===== src/rtl/spi_slave.sv =====
// spi_slave: SPI mode-0 peripheral with a one-entry TX holding buffer and an RX word strobe.
// All SPI pins are oversampled in the clk domain, so clk must run at least 4x SPI_clk.
module spi_slave #(
  parameter int WIDTH = 32,
  parameter logic [WIDTH-1:0] DUMMY = '0
) (
  input  logic             clk,
  input  logic             rst,
  input  logic             SPI_clk,
  input  logic             SPI_cs,
  input  logic             SPI_in,
  output logic             SPI_out,
  output logic             SPI_oe,
  input  logic [WIDTH-1:0] tx_data,
  input  logic             tx_valid,
  output logic             tx_ready,
  output logic [WIDTH-1:0] rx_data,
  output logic             rx_valid,
  output logic             tx_underrun
);
  localparam int CW = $clog2(WIDTH);
  localparam logic [CW-1:0] LAST = CW'(WIDTH - 1);
  typedef enum logic [1:0] {IDLE, LOAD, SHIFT} state_t;
  state_t state, state_nx;
  logic [2:0] sclk_q, cs_q;
  logic [1:0] mosi_q;
  logic [WIDTH-1:0] tx_buf, tx_shift, rx_shift, load_word;
  logic [CW-1:0] bit_cnt;
  logic full, word_done, accept, do_load;
  logic sclk_rise, sclk_fall, cs_fall, cs_rise, mosi_s;
  assign sclk_rise = sclk_q[1] & ~sclk_q[2];
  assign sclk_fall = ~sclk_q[1] & sclk_q[2];
  assign cs_fall   = ~cs_q[1] & cs_q[2];
  assign cs_rise   = cs_q[1] & ~cs_q[2];
  assign mosi_s    = mosi_q[1];
  assign accept    = tx_valid & ~full;
  assign load_word = full ? tx_buf : DUMMY;
  // A finished word reloads on the following sclk fall so words stream back-to-back.
  assign do_load   = ~cs_rise & (state == LOAD | (state == SHIFT & sclk_fall & word_done));
  always_ff @(posedge clk or posedge rst)
    if (rst) begin
      sclk_q <= '0;
      cs_q   <= '1;
      mosi_q <= '0;
      state  <= IDLE;
    end else begin
      sclk_q <= {sclk_q[1:0], SPI_clk};
      cs_q   <= {cs_q[1:0], SPI_cs};
      mosi_q <= {mosi_q[0], SPI_in};
      state  <= state_nx;
    end
  always_comb begin
    state_nx = state;
    case (state)
      IDLE:    state_nx = cs_fall ? LOAD : IDLE;
      LOAD:    state_nx = cs_rise ? IDLE : SHIFT;
      default: state_nx = cs_rise ? IDLE : SHIFT;
    endcase
  end
  always_comb begin
    SPI_oe   = state != IDLE;
    tx_ready = ~full;
  end
  always_ff @(posedge clk or posedge rst)
    if (rst) begin
      tx_buf      <= '0;
      full        <= 1'b0;
      tx_shift    <= '0;
      rx_shift    <= '0;
      rx_data     <= '0;
      bit_cnt     <= '0;
      word_done   <= 1'b0;
      SPI_out     <= 1'b0;
      rx_valid    <= 1'b0;
      tx_underrun <= 1'b0;
    end else begin
      rx_valid    <= 1'b0;
      tx_underrun <= 1'b0;
      full        <= accept | (full & ~do_load);
      if (accept) tx_buf <= tx_data;
      else if (do_load) tx_buf <= '0;
      if (state != IDLE && cs_rise) begin
        rx_shift  <= '0;
        tx_shift  <= '0;
        bit_cnt   <= '0;
        word_done <= 1'b0;
        SPI_out   <= 1'b0;
      end else if (do_load) begin
        tx_shift    <= load_word;
        SPI_out     <= load_word[WIDTH-1];
        tx_underrun <= ~full;
        bit_cnt     <= '0;
        word_done   <= 1'b0;
      end else if (state == SHIFT) begin
        if (sclk_rise) begin
          rx_shift <= {rx_shift[WIDTH-2:0], mosi_s};
          bit_cnt  <= bit_cnt == LAST ? '0 : bit_cnt + 1'b1;
          if (bit_cnt == LAST) begin
            rx_data   <= {rx_shift[WIDTH-2:0], mosi_s};
            rx_valid  <= 1'b1;
            word_done <= 1'b1;
          end
        end
        if (sclk_fall && !word_done) begin
          tx_shift <= tx_shift << 1;
          SPI_out  <= tx_shift[WIDTH-2];
        end
      end
    end
endmodule


===== config.mk =====
export PLATFORM = asap7
export DESIGN_NAME = spi_slave
export DESIGN_NICKNAME = d
export VERILOG_FILES = /design/src/rtl/spi_slave.sv
export SDC_FILE = /design/constraint.sdc
export NUM_CORES = 1
export LEC_CHECK = 0
export BUFFER_PORTS_ARGS = -buffer_cell BUFx2_ASAP7_75t_R
export CORE_MARGIN = 1.2
export CORE_UTILIZATION = 41
export CORNER = WC
export DETAILED_ROUTE_END_ITERATION = 7
export GPL_TIMING_DRIVEN = 0
export SLEW_MARGIN = 30
export SYNTH_ARGS = -nofsm -noshare
export SYNTH_HDL_FRONTEND = slang
export SYNTH_SLANG_ARGS = --single-unit

===== constraint.sdc =====
# times in ps, capacitances in fF
create_clock -name clk -period 1960 [get_ports clk]
set_clock_uncertainty 20 [all_clocks]
set_input_delay 0 -clock clk [delete_from_list [all_inputs] [get_ports clk]]
set_output_delay 0 -clock clk [all_outputs]
set_load 5 [all_outputs]

===== asap7_excerpts/config.mk =====
# Some lines of asap7/config.mk
# A value set with ?= is a default, which the design's own settings replace.
export DONT_USE_CELLS          = *x1p*_ASAP7* *xp*_ASAP7*
export DONT_USE_CELLS          += SDF* ICG*
export IO_PLACER_H             ?= M4
export IO_PLACER_V             ?= M5
export PLACE_DENSITY ?= 0.60
export MIN_ROUTING_LAYER       ?= M2
export MIN_CLK_ROUTING_LAYER   ?= M4
export MAX_ROUTING_LAYER       ?= M7

===== asap7_excerpts/tech.lef =====
# Some lines of asap7/lef/asap7_tech_1x_201209.lef
LAYER M2
  TYPE ROUTING ;
  DIRECTION HORIZONTAL ;
  WIDTH 0.018 ;
  PITCH 0.045 0.036 ;
END M2
LAYER M3
  TYPE ROUTING ;
  DIRECTION VERTICAL ;
  PITCH 0.036 ;
  WIDTH 0.018 ;
END M3
LAYER M4
  TYPE ROUTING ;
  DIRECTION HORIZONTAL ;
  PITCH 0.048 ;
  WIDTH 0.024 ;
END M4
LAYER M5
  TYPE ROUTING ;
  DIRECTION VERTICAL ;
  PITCH 0.048 ;
  WIDTH 0.024 ;
END M5
LAYER M6
  TYPE ROUTING ;
  DIRECTION HORIZONTAL ;
  PITCH 0.064 ;
  WIDTH 0.032 ;
END M6
LAYER M7
  TYPE ROUTING ;
  DIRECTION VERTICAL ;
  PITCH 0.064 ;
  WIDTH 0.032 ;
  TYPE ROUTING ;
  DIRECTION VERTICAL ;
END M7
# Some lines of asap7/lef/asap7sc7p5t_28_R_1x_220121a.lef
SITE asap7sc7p5t
  CLASS CORE ;
  SIZE 0.054 BY 0.270 ;
END asap7sc7p5t

===== asap7_excerpts/setRC.tcl =====
# Some lines of asap7/setRC.tcl
# kohm/um and fF/um, for estimates until the routed wires are extracted.
set_layer_rc -layer M2 -resistance 4.62311E-02 -capacitance 1.84542E-01
set_layer_rc -layer M3 -resistance 3.63251E-02 -capacitance 1.53955E-01
set_layer_rc -layer M4 -resistance 2.03083E-02 -capacitance 1.89434E-01
set_layer_rc -layer M5 -resistance 1.93005E-02 -capacitance 1.71593E-01
set_layer_rc -layer M6 -resistance 1.18619E-02 -capacitance 1.76146E-01
set_layer_rc -layer M7 -resistance 1.25311E-02 -capacitance 1.47030E-01
set_wire_rc -signal -resistance 3.23151E-02 -capacitance 1.73323E-01
set_wire_rc -clock -resistance 5.13971E-02 -capacitance 1.44549E-01

===== asap7_excerpts/cells.lib =====
/* Parts of the Liberty data used for synthesis and timing (excerpt, values as in the source).
   Cells: for some kinds of gate, the type with the most instances after synthesis. Some cells of
   the worst setup path after synthesis are included. Delay tables are given for some arcs of that
   path, cut to the rows and columns near its slews and loads. Of an arc's conditions, only those
   that set its delay on the path are kept. Units and nominal conditions, the same in each file, are
   given once. Everything else is left out. */
/* asap7/lib/NLDM/asap7sc7p5t_INVBUF_RVT_SS_nldm_220122.lib.gz */
library (asap7sc7p5t_INVBUF_RVT_SS_nldm_211120) {
  delay_model : table_lookup;
  capacitive_load_unit (1,ff);
  leakage_power_unit : "1pW";
  time_unit : "1ps";
  voltage_unit : "1V";
  nom_temperature : 100;
  nom_voltage : 0.63;
  operating_conditions (PVT_0P63V_100C) {
    process : 1;
    temperature : 100;
    voltage : 0.63;
  }
  lu_table_template (delay_template_7x7_x1) {
    variable_1 : input_net_transition;
    variable_2 : total_output_net_capacitance;
  }
  cell (BUFx2_ASAP7_75t_R) {
    area : 0.0729;
    leakage_power () {
      value : 1885.9;
    }
    pin (Y) {
      direction : output;
      function : "A";
    }
    pin (A) {
      direction : input;
      capacitance : 0.5065;
    }
  }
  cell (BUFx6f_ASAP7_75t_R) {
    area : 0.1458;
    pin (Y) {
      direction : output;
      function : "A";
      timing () {
        related_pin : "A";
        timing_sense : positive_unate;
        timing_type : combinational;
        cell_fall (delay_template_7x7_x1) {
          index_1 ("40, 80");
          index_2 ("5.76, 11.52");
          values ( \
            "39.0962, 44.7122", \
            "49.4843, 55.4354" \
          );
        }
      }
    }
    pin (A) {
      direction : input;
      capacitance : 1.11924;
    }
  }
  cell (INVx1_ASAP7_75t_R) {
    area : 0.04374;
    leakage_power () {
      value : 707.158;
    }
    pin (Y) {
      direction : output;
      function : "!A";
      timing () {
        related_pin : "A";
        timing_sense : negative_unate;
        timing_type : combinational;
        cell_fall (delay_template_7x7_x1) {
          index_1 ("80, 160, 320");
          index_2 ("1.44, 2.88");
          values ( \
            "32.2549, 44.0278", \
            "43.8698, 60.0924", \
            "59.4999, 82.2933" \
          );
        }
      }
    }
    pin (A) {
      direction : input;
      capacitance : 0.578766;
    }
  }
}
/* asap7/lib/NLDM/asap7sc7p5t_OA_RVT_SS_nldm_211120.lib.gz */
library (asap7sc7p5t_OA_RVT_SS_nldm_211120) {
  lu_table_template (delay_template_7x7_x1) {
    variable_1 : input_net_transition;
    variable_2 : total_output_net_capacitance;
  }
  cell (OA21x2_ASAP7_75t_R) {
    area : 0.10206;
    pin (Y) {
      direction : output;
      function : "(A1 * B) + (A2 * B)";
      timing () {
        related_pin : "B";
        timing_sense : positive_unate;
        timing_type : combinational;
        when : "(A1 * !A2)";
        cell_fall (delay_template_7x7_x1) {
          index_1 ("40, 80");
          index_2 ("1.44, 2.88");
          values ( \
            "37.3183, 41.8519", \
            "47.5286, 52.336" \
          );
        }
      }
    }
    pin (A1) {
      direction : input;
      capacitance : 0.513005;
    }
    pin (A2) {
      direction : input;
      capacitance : 0.542924;
    }
    pin (B) {
      direction : input;
      capacitance : 0.531608;
    }
  }
  cell (OAI21x1_ASAP7_75t_R) {
    area : 0.11664;
    pin (Y) {
      direction : output;
      function : "(!A1 * !A2) + (!B)";
      timing () {
        related_pin : "A2";
        timing_sense : negative_unate;
        timing_type : combinational;
        cell_rise (delay_template_7x7_x1) {
          index_1 ("20, 40");
          index_2 ("0.72, 1.44, 2.88");
          values ( \
            "18.913, 23.5581, 32.7193", \
            "23.016, 28.2691, 37.8724" \
          );
        }
      }
    }
    pin (A1) {
      direction : input;
      capacitance : 1.02824;
    }
    pin (A2) {
      direction : input;
      capacitance : 0.874367;
    }
    pin (B) {
      direction : input;
      capacitance : 1.16756;
    }
  }
}
/* asap7/lib/NLDM/asap7sc7p5t_SEQ_RVT_SS_nldm_220123.lib */
library (asap7sc7p5t_SEQ_RVT_SS_nldm_220123) {
  lu_table_template (delay_template_7x7) {
    variable_1 : input_net_transition;
    variable_2 : total_output_net_capacitance;
  }
  cell (DFFASRHQNx1_ASAP7_75t_R) {
    area : 0.37908;
    leakage_power () {
      value : 4004.39;
    }
    pin (QN) {
      direction : output;
      function : "IQN";
      timing () {
        related_pin : "CLK";
        timing_sense : non_unate;
        timing_type : rising_edge;
        cell_rise (delay_template_7x7) {
          index_1 ("5, 10, 20");
          index_2 ("1.44, 2.88, 5.76");
          values ( \
            "83.5419, 97.0244, 119.339", \
            "85.3986, 98.8772, 121.191", \
            "89.1247, 102.605, 124.919" \
          );
        }
      }
    }
    pin (CLK) {
      direction : input;
      capacitance : 0.433982;
    }
    pin (D) {
      direction : input;
      capacitance : 0.527811;
    }
    pin (RESETN) {
      direction : input;
      capacitance : 0.704025;
    }
    pin (SETN) {
      direction : input;
      capacitance : 1.02641;
    }
    ff (IQN,IQNN) {
      clear : "!SETN";
      clocked_on : "CLK";
      next_state : "!D";
      preset : "!RESETN";
    }
  }
}
/* asap7/lib/NLDM/asap7sc7p5t_SIMPLE_RVT_SS_nldm_211120.lib.gz */
library (asap7sc7p5t_SIMPLE_RVT_SS_nldm_211120) {
  lu_table_template (delay_template_7x7_x1) {
    variable_1 : input_net_transition;
    variable_2 : total_output_net_capacitance;
  }
  cell (OR4x1_ASAP7_75t_R) {
    area : 0.10206;
    pin (Y) {
      direction : output;
      function : "(A) + (B) + (C) + (D)";
      timing () {
        related_pin : "C";
        timing_sense : positive_unate;
        timing_type : combinational;
        cell_fall (delay_template_7x7_x1) {
          index_1 ("40, 80, 160");
          index_2 ("1.44, 2.88");
          values ( \
            "68.4598, 78.5703", \
            "74.97, 85.1382", \
            "84.1589, 94.863" \
          );
        }
      }
      timing () {
        related_pin : "D";
        timing_sense : positive_unate;
        timing_type : combinational;
        cell_fall (delay_template_7x7_x1) {
          index_1 ("5, 10, 20");
          index_2 ("1.44, 2.88, 5.76, 11.52");
          values ( \
            "63.1783, 73.3117, 90.016, 119.582", \
            "64.2198, 74.318, 91.0416, 120.609", \
            "66.0229, 76.118, 92.8381, 122.403" \
          );
        }
      }
    }
    pin (A) {
      direction : input;
      capacitance : 0.553988;
    }
    pin (B) {
      direction : input;
      capacitance : 0.50988;
    }
    pin (C) {
      direction : input;
      capacitance : 0.505853;
    }
    pin (D) {
      direction : input;
      capacitance : 0.524946;
    }
  }
}

Word level (Yosys, flattened, before mapping)
Cells that the tools add are included.

Latch bits: 0. Bits in writable memories: 0. Output and inout bits: 37. Word-level logic and storage cells: 90. Register bits: 146. Memories: 0. Input port bits: 38. Memory bits (read-only): 0.

Multiplexer cells: 35. Add/subtract/negate cells: 1. Eq/ne operators: 4. Shift-type cells: 0. Multipliers: 0. Div/mod/pow operators: 0. Bitwise gates (word level): 19. Magnitude comparators: 0. Reductions and logical operators: 17.

Operator list (number): two-way mux 31 bit (8); two-way mux 32 bit (3); two-way mux 5 bit (5); two-way mux 1 bit (17); nonzero test 3 bit (4); bitwise AND 1 bit (9); inverter 1 bit (8); nonzero test 2 bit (4); AND reduction 3 bit (2); adder 5 x 1 -> 5 bit, second input constant (1); equality test 5 bit, second input constant (1); AND reduction 5 bit (1); two-way mux 2 bit (2); AND reduction 2 bit (2); equality test 2 x 1 -> 1 bit, second input constant (1); equality test 2 bit, second input constant (1); logical AND 1 bit (2); zero test 2 bit (1); inequality test 2 x 1 -> 1 bit, second input constant (1); bitwise OR 1 bit (2); zero test 1 bit (1).

Logic depth before layout (Yosys ltp)
Word-level depth: 9. Gate-level depth with buffers: 7.

Least setup slack after synthesis
No wires, ideal clock.

Path type: flip-flop to flip-flop. Start: register state[0]. End: register SPI_out. Stages on the path, launching flop included: 7. Clock period less this slack: 467.3 ps. Slack: 1492.7 ps. Data arrival time: 408.6 ps. Library setup time: 38.7 ps. Path through: DFFASRHQNx1 > INVx1 > OR4x1 > OA21x2 > OR4x1 > BUFx6f > OAI21x1.

Cells in the longest elaborated chain, start to end: 7. Elaborated cells on any way between the ends: 13.

Ends and longest elaborated chain: start, declared (line 24) `state_t state, state_nx;`; start signal, assigned (line 50) `state <= state_nx;`; equality test 2 bit (line 39, 94); bitwise AND 1 bit (2 in series) (line 39) `assign do_load = ~cs_rise & (state == LOAD | (state == SHIFT & sclk_fall & word_done));`; bitwise OR 1 bit (line 39); bitwise AND 1 bit (line 39); nonzero test 3 bit (no source line) or two-way mux 1 bit (tied branches); AND reduction 2 bit (no source line) or two-way mux 1 bit (tied branches); end signal, assigned (line 90) `SPI_out <= load_word[WIDTH-1];`; end signal, assigned (line 106) `SPI_out <= tx_shift[WIDTH-2];`; end, declared (line 12) `output logic SPI_out,`.

Several ways; a longest one is shown, not always the timed one. A chain may end at the register's enable or synchronous reset.

Final worst setup path
Start: register state[0]. End: register tx_buf[26].

Cells in the longest elaborated chain, start to end: 6. Elaborated cells on any way between the ends: 7.

Ends and longest elaborated chain: equality test 2 bit (line 39); bitwise AND 1 bit (2 in series) (line 39); bitwise OR 1 bit * (line 39); bitwise AND 1 bit * (line 39); nonzero test 2 bit (no source line) *; end signal, assigned (line 80) `if (accept) tx_buf <= tx_data;`; end, declared (line 27) `logic [WIDTH-1:0] tx_buf, tx_shift, rx_shift, load_word;`.

Mark *: on every way between the ends. The rest lies on a longest branch, timed or not.

Use of the excerpt's cells after synthesis
Instances and area: DFFASRHQNx1 (number 146, total area 55.346 µm²); BUFx2 (number 73, total area 5.322 µm²); INVx1 (number 52, total area 2.274 µm²); OAI21x1 (number 37, total area 4.316 µm²); OA21x2 (number 36, total area 3.674 µm²); BUFx6f (number 6, total area 0.875 µm²); OR4x1 (number 5, total area 0.510 µm²); types not in the excerpt (20) (number 228, total area 24.946 µm²); all cells (number 583, total area 97.263 µm²).

Worst setup path after synthesis, arc by arc
No wires, ideal clock.

Path type: flip-flop to flip-flop. Launch clock arrival: 0.0 ps.

Arc by arc: DFFASRHQNx1 (pins CLK to QN, transitions rise to rise, input slew 0.0 ps, fanout 8, load capacitance 5.02 fF, arc delay 111.7 ps, output arrival 111.7 ps); INVx1 (pins A to Y, transitions rise to fall, input slew 90.9 ps, fanout 4, load capacitance 1.94 fF, arc delay 38.1 ps, output arrival 149.8 ps); OR4x1 (pins C to Y, transitions fall to fall, input slew 40.7 ps, fanout 5, load capacitance 2.52 fF, arc delay 76.1 ps, output arrival 226.0 ps); OA21x2 (pins B to Y, transitions fall to fall, input slew 40.8 ps, fanout 1, load capacitance 0.52 fF, arc delay 34.6 ps, output arrival 260.6 ps); OR4x1 (pins D to Y, transitions fall to fall, input slew 15.7 ps, fanout 4, load capacitance 4.23 fF, arc delay 83.2 ps, output arrival 343.8 ps); BUFx6f (pins A to Y, transitions fall to fall, input slew 57.0 ps, fanout 10, load capacitance 8.72 fF, arc delay 46.5 ps, output arrival 390.2 ps); OAI21x1 (pins A2 to Y, transitions fall to rise, input slew 23.3 ps, fanout 1, load capacitance 0.53 fF, arc delay 18.3 ps, output arrival 408.6 ps).

Data arrival time: 408.6 ps. Data required time: 1901.3 ps. Slack: 1492.7 ps.

==> results.sh <==
export IMPL_status="complete, no violations"
export IMPL_post_route_cells_drive_above_1_share_pct=40.1
export IMPL_final_util_pct=56.3
export IMPL_synth_largest_area_cell="DFFASRHQNx1_ASAP7_75t_R"
export IMPL_global_route_usage_total_pct=7.53
export IMPL_postCtsResizedCells=0
export IMPL_critical_path_n_buffers_inverters=5
export IMPL_drt_pre_antenna_iters=4
export IMPL_grt_remaining_overflow=0
export IMPL_critical_path_class="reg -> reg"
export IMPL_cts_made_buffers=17
export IMPL_hp_start="tx_valid"
export IMPL_max_slew_headroom_pct=45.7
export IMPL_worst_ep_arrival_time_ps=611
export IMPL_grt_pass1_vias=6943
export IMPL_m4WireLength_um=126
export IMPL_placement_cell_area_um2=114
export IMPL_detailedPlace_worstSlack_ps=1453
export IMPL_drv_max_cap_violation_count=0
export IMPL_setup_worst_path_start_class="flop"
export IMPL_timing_final_ws_setup_ps=1420
export IMPL_holdCritPathClass="in -> reg"
export IMPL_report_power_total_w=0.000192
export IMPL_detail_route_wirelength_um=1890
export IMPL_netlist_top_cells_area="DFFASRHQNx1_ASAP7_75t_R 57%, BUFx2_ASAP7_75t_R 5.5%, OAI22x1_ASAP7_75t_R 4.6%, OAI21x1_ASAP7_75t_R 4.4%, AO32x1_ASAP7_75t_R 4.1%"
export IMPL_grt_pass1_wl_um=3240
export IMPL_routability_cong=0.530
export IMPL_swShare_pct=32.7
export IMPL_async_reset_ff_share_pct=100
export IMPL_total_leakage_power_nw=1440
export IMPL_antenna_violating_nets_post_route=0
export IMPL_post_synth_design_cell_area_um2=97.3
export IMPL_area_growth_syn_to_layout_pct=34.2
export IMPL_root_buffer="BUFx4_ASAP7_75t_R"
export IMPL_synth_distinct_cells=27
export IMPL_quantity_of_i_o_buffers_inserted_on_ports=74
export IMPL_synth_flop_cell="DFFASRHQNx1_ASAP7_75t_R"
export IMPL_clock_tree_htree_level_count=4
export IMPL_clock_latency_ps=125
export IMPL_worst_path_most_repeated_cell="BUFx2_ASAP7_75t_R"
export IMPL_synthesis_yosys_warnings=1
export IMPL_clk_path_buf_depth=2
export IMPL_fp_coreArea_um2=232
export IMPL_seq_area_um2=55.3
export IMPL_final_hold_violation_count=0
export IMPL_detailroute_via_count=7081
export IMPL_nNetsFinal=1016
export IMPL_layout_cell_area_non_filler_um2=131
export IMPL_internal_power_w=0.000128
export IMPL_crit_reg_reg_startpoint="state[0]"
export IMPL_vias_per_cell=6.42
export IMPL_critPathRequiredTime_ps=2030
export IMPL_power_net_switching_w=0.0000627
export IMPL_final_period_minus_worst_setup_slack_ps=540
export IMPL_vdd_drop_max_v=0.000491
export IMPL_core_rowCount=56
export IMPL_m2Wirelength_um=739
export IMPL_die_area_um2=317
export IMPL_layout_common_cells="299 x BUFx2_ASAP7_75t_R, 146 x DFFASRHQNx1_ASAP7_75t_R, 146 x TIEHIx1_ASAP7_75t_R"
export IMPL_detail_route_wl_per_cell_um=1.72
export IMPL_m3RoutedLength_um=974
export IMPL_power_share_clock_pct=32.8
export IMPL_clkSinkCount=146
export IMPL_slowest_stage="DFFASRHQNx1_ASAP7_75t_R"
export IMPL_synthesis_instances=583
export IMPL_post_synth_cell_area_avg_um2=0.167
export IMPL_die_w_um=17.8
export IMPL_post_synth_top_area_fraction_pct=56.9
export IMPL_worst_setup_path_startpoint="state[0]"
export IMPL_comb_power_share_pct=32.4
export IMPL_finalSetupViolCount=0
export IMPL_seq_power_share_pct=34.8
export IMPL_timing_critical_path_slowest_cell_delay_ps=126
export IMPL_die_height_um=17.8
export IMPL_layout_cells_most_common="BUFx2_ASAP7_75t_R"
export IMPL_clk_pin_slew_ps=25
export IMPL_tritoncts="done"
export IMPL_clock_fmax_ghz=1.85
export IMPL_timing_critical_path_to_type="flop"
export IMPL_sequential_area_share_after_synthesis_pct=56.9
export IMPL_power_density_mw_per_mm2=1470
export IMPL_grt_start_max_net_pins=30
export IMPL_remaining_drc_errors=0
export IMPL_worst_path_cell_trace="INVx1 -> AND2x2 -> OAI21x1 -> BUFx2 -> AO32x1 -> BUFx2 -> BUFx2 -> BUFx2"
export IMPL_multi_input_area_um2=32.8
export IMPL_setup_repair_after_global_routing_missed_its_margin="no"
export IMPL_nFillCells=1217
export IMPL_tightestPinTransition_ps=174
export IMPL_initial_core_util_pct=41.9
export IMPL_final_period_utilization_pct=27.6
export IMPL_drv_slew=0
export IMPL_n_antenna_cell=0
export IMPL_pin_count=75
export IMPL_total_negative_slack_ps=0
export IMPL_place_detailed_hpwl_um=1330
export IMPL_flip_flop_and_latch_count_after_synthesis=146
export IMPL_starting_drt_drc_count=124
export IMPL_critical_path_top_delay_family="buffers and inverters"
export IMPL_worst_path_max_fanout=10
-- cell families after synthesis --
| group | after synthesis | synth area share [%] |
|---|---|---|
| simple gates | 123 | 12.5 |
| flops | 146 | 56.9 |
| other cells | 1 | 0.0450 |
| compound gates | 175 | 21.3 |
| buf+inv | 138 | 9.28 |
-- power by group through the flow --
| stage | sequential [W] | combinational (W) | clock (W) |
|---|---|---|---|
| 2_1_floorplan | 0.0000672 | 0.0000358 | 0 |
| 5_1_grt | 0.0000674 | 0.0000653 | 0.0000665 |
| 3_3_place_gp | 0.0000680 | 0.0000413 | 0 |
| 4_1_cts | 0.0000668 | 0.0000612 | 0.0000640 |
| 3_5_place_dp | 0.0000678 | 0.0000425 | 0 |
| 6_report | 0.0000667 | 0.0000622 | 0.0000630 |
-- registers in the layout, summed over array words and instances (netlist names) --
signal / cells
SPI_out: 1
bit_cnt: 5
cs_q: 3
full: 1
mosi_q: 2
rx_data: 32
rx_shift: 31
rx_valid: 1
sclk_q: 3
state: 2
tx_buf: 32
tx_shift: 31
tx_underrun: 1
word_done: 1
-- repair_timing --
action	4_1_cts	5_1_grt
setup buffers	0	0
hold endpoints to repair	182	1
hold buffers	151	1
-- worst register-to-register path, stage delays in order (launching register included) --
cell and delay [ps]:
DFFASRHQNx1_ASAP7_75t_R 126, INVx1_ASAP7_75t_R 44, AND2x2_ASAP7_75t_R 52, OAI21x1_ASAP7_75t_R 64, BUFx2_ASAP7_75t_R 74, AO32x1_ASAP7_75t_R 51
BUFx2_ASAP7_75t_R 28, BUFx2_ASAP7_75t_R 24, BUFx2_ASAP7_75t_R 25
-- layer usage --
layer | global-route usage (%) | vias to the layer above | part of all wire [%]
M7 | 0 | - | 0
M5 | 2.13 | 0 | 2.7
M6 | 0 | 0 | 0
M2 | 17.1 | 3978 | 39
M4 | 2.13 | 60 | 6.7
M3 | 15.5 | 350 | 51
M1 | - | 2693 | -
-- stage by stage --
stage,hold WS (ps),instances
finish,10.1,1103
floorplan,-38.9,728
global placement,-13.0,914
detailed placement,-13.1,919
global route,5.22,1103
CTS,0.106,1102
-- area by class of cell --
type                       instances  share of cell area (%)
timing repair buffer             231                    13.8
sequential                       146                    42.4
inverter                          54                    1.87
clock buffer                      19                    2.89
multi-input combinational        298                    25.2
tap                              112                    2.50
clock inverter                    13                    1.39
buffer                            84                    5.08
tie                              146                    4.89
-- Yosys cell counts, drive strengths merged, types with 5 or more instances --
cell type,number
DFFASRHQN,146
BUF,84
INV,54
OAI21,37
OA21,36
AND3,34
AO32,34
NOR2,34
AOI21,32
OR5,32
OAI22,31
AND2,6
OR4,5
-- final timing paths --
| kind | slack [ps] | depth (start not counted) | end |
|---|---|---|---|
| max in group asynchronous | 1715 | 9 | word_done |
| hold / removal | 10 | 6 | tx_buf[31] |
| setup reg to reg | 1420 | 8 | tx_buf[26] |
| min in group asynchronous | 26 | 7 | tx_shift[19] |
| hold reg to reg | 48 | 1 | mosi_q[1] |
| setup / recovery | 1420 | 8 | tx_buf[26] |
Power figures use the tool's default switching activity.
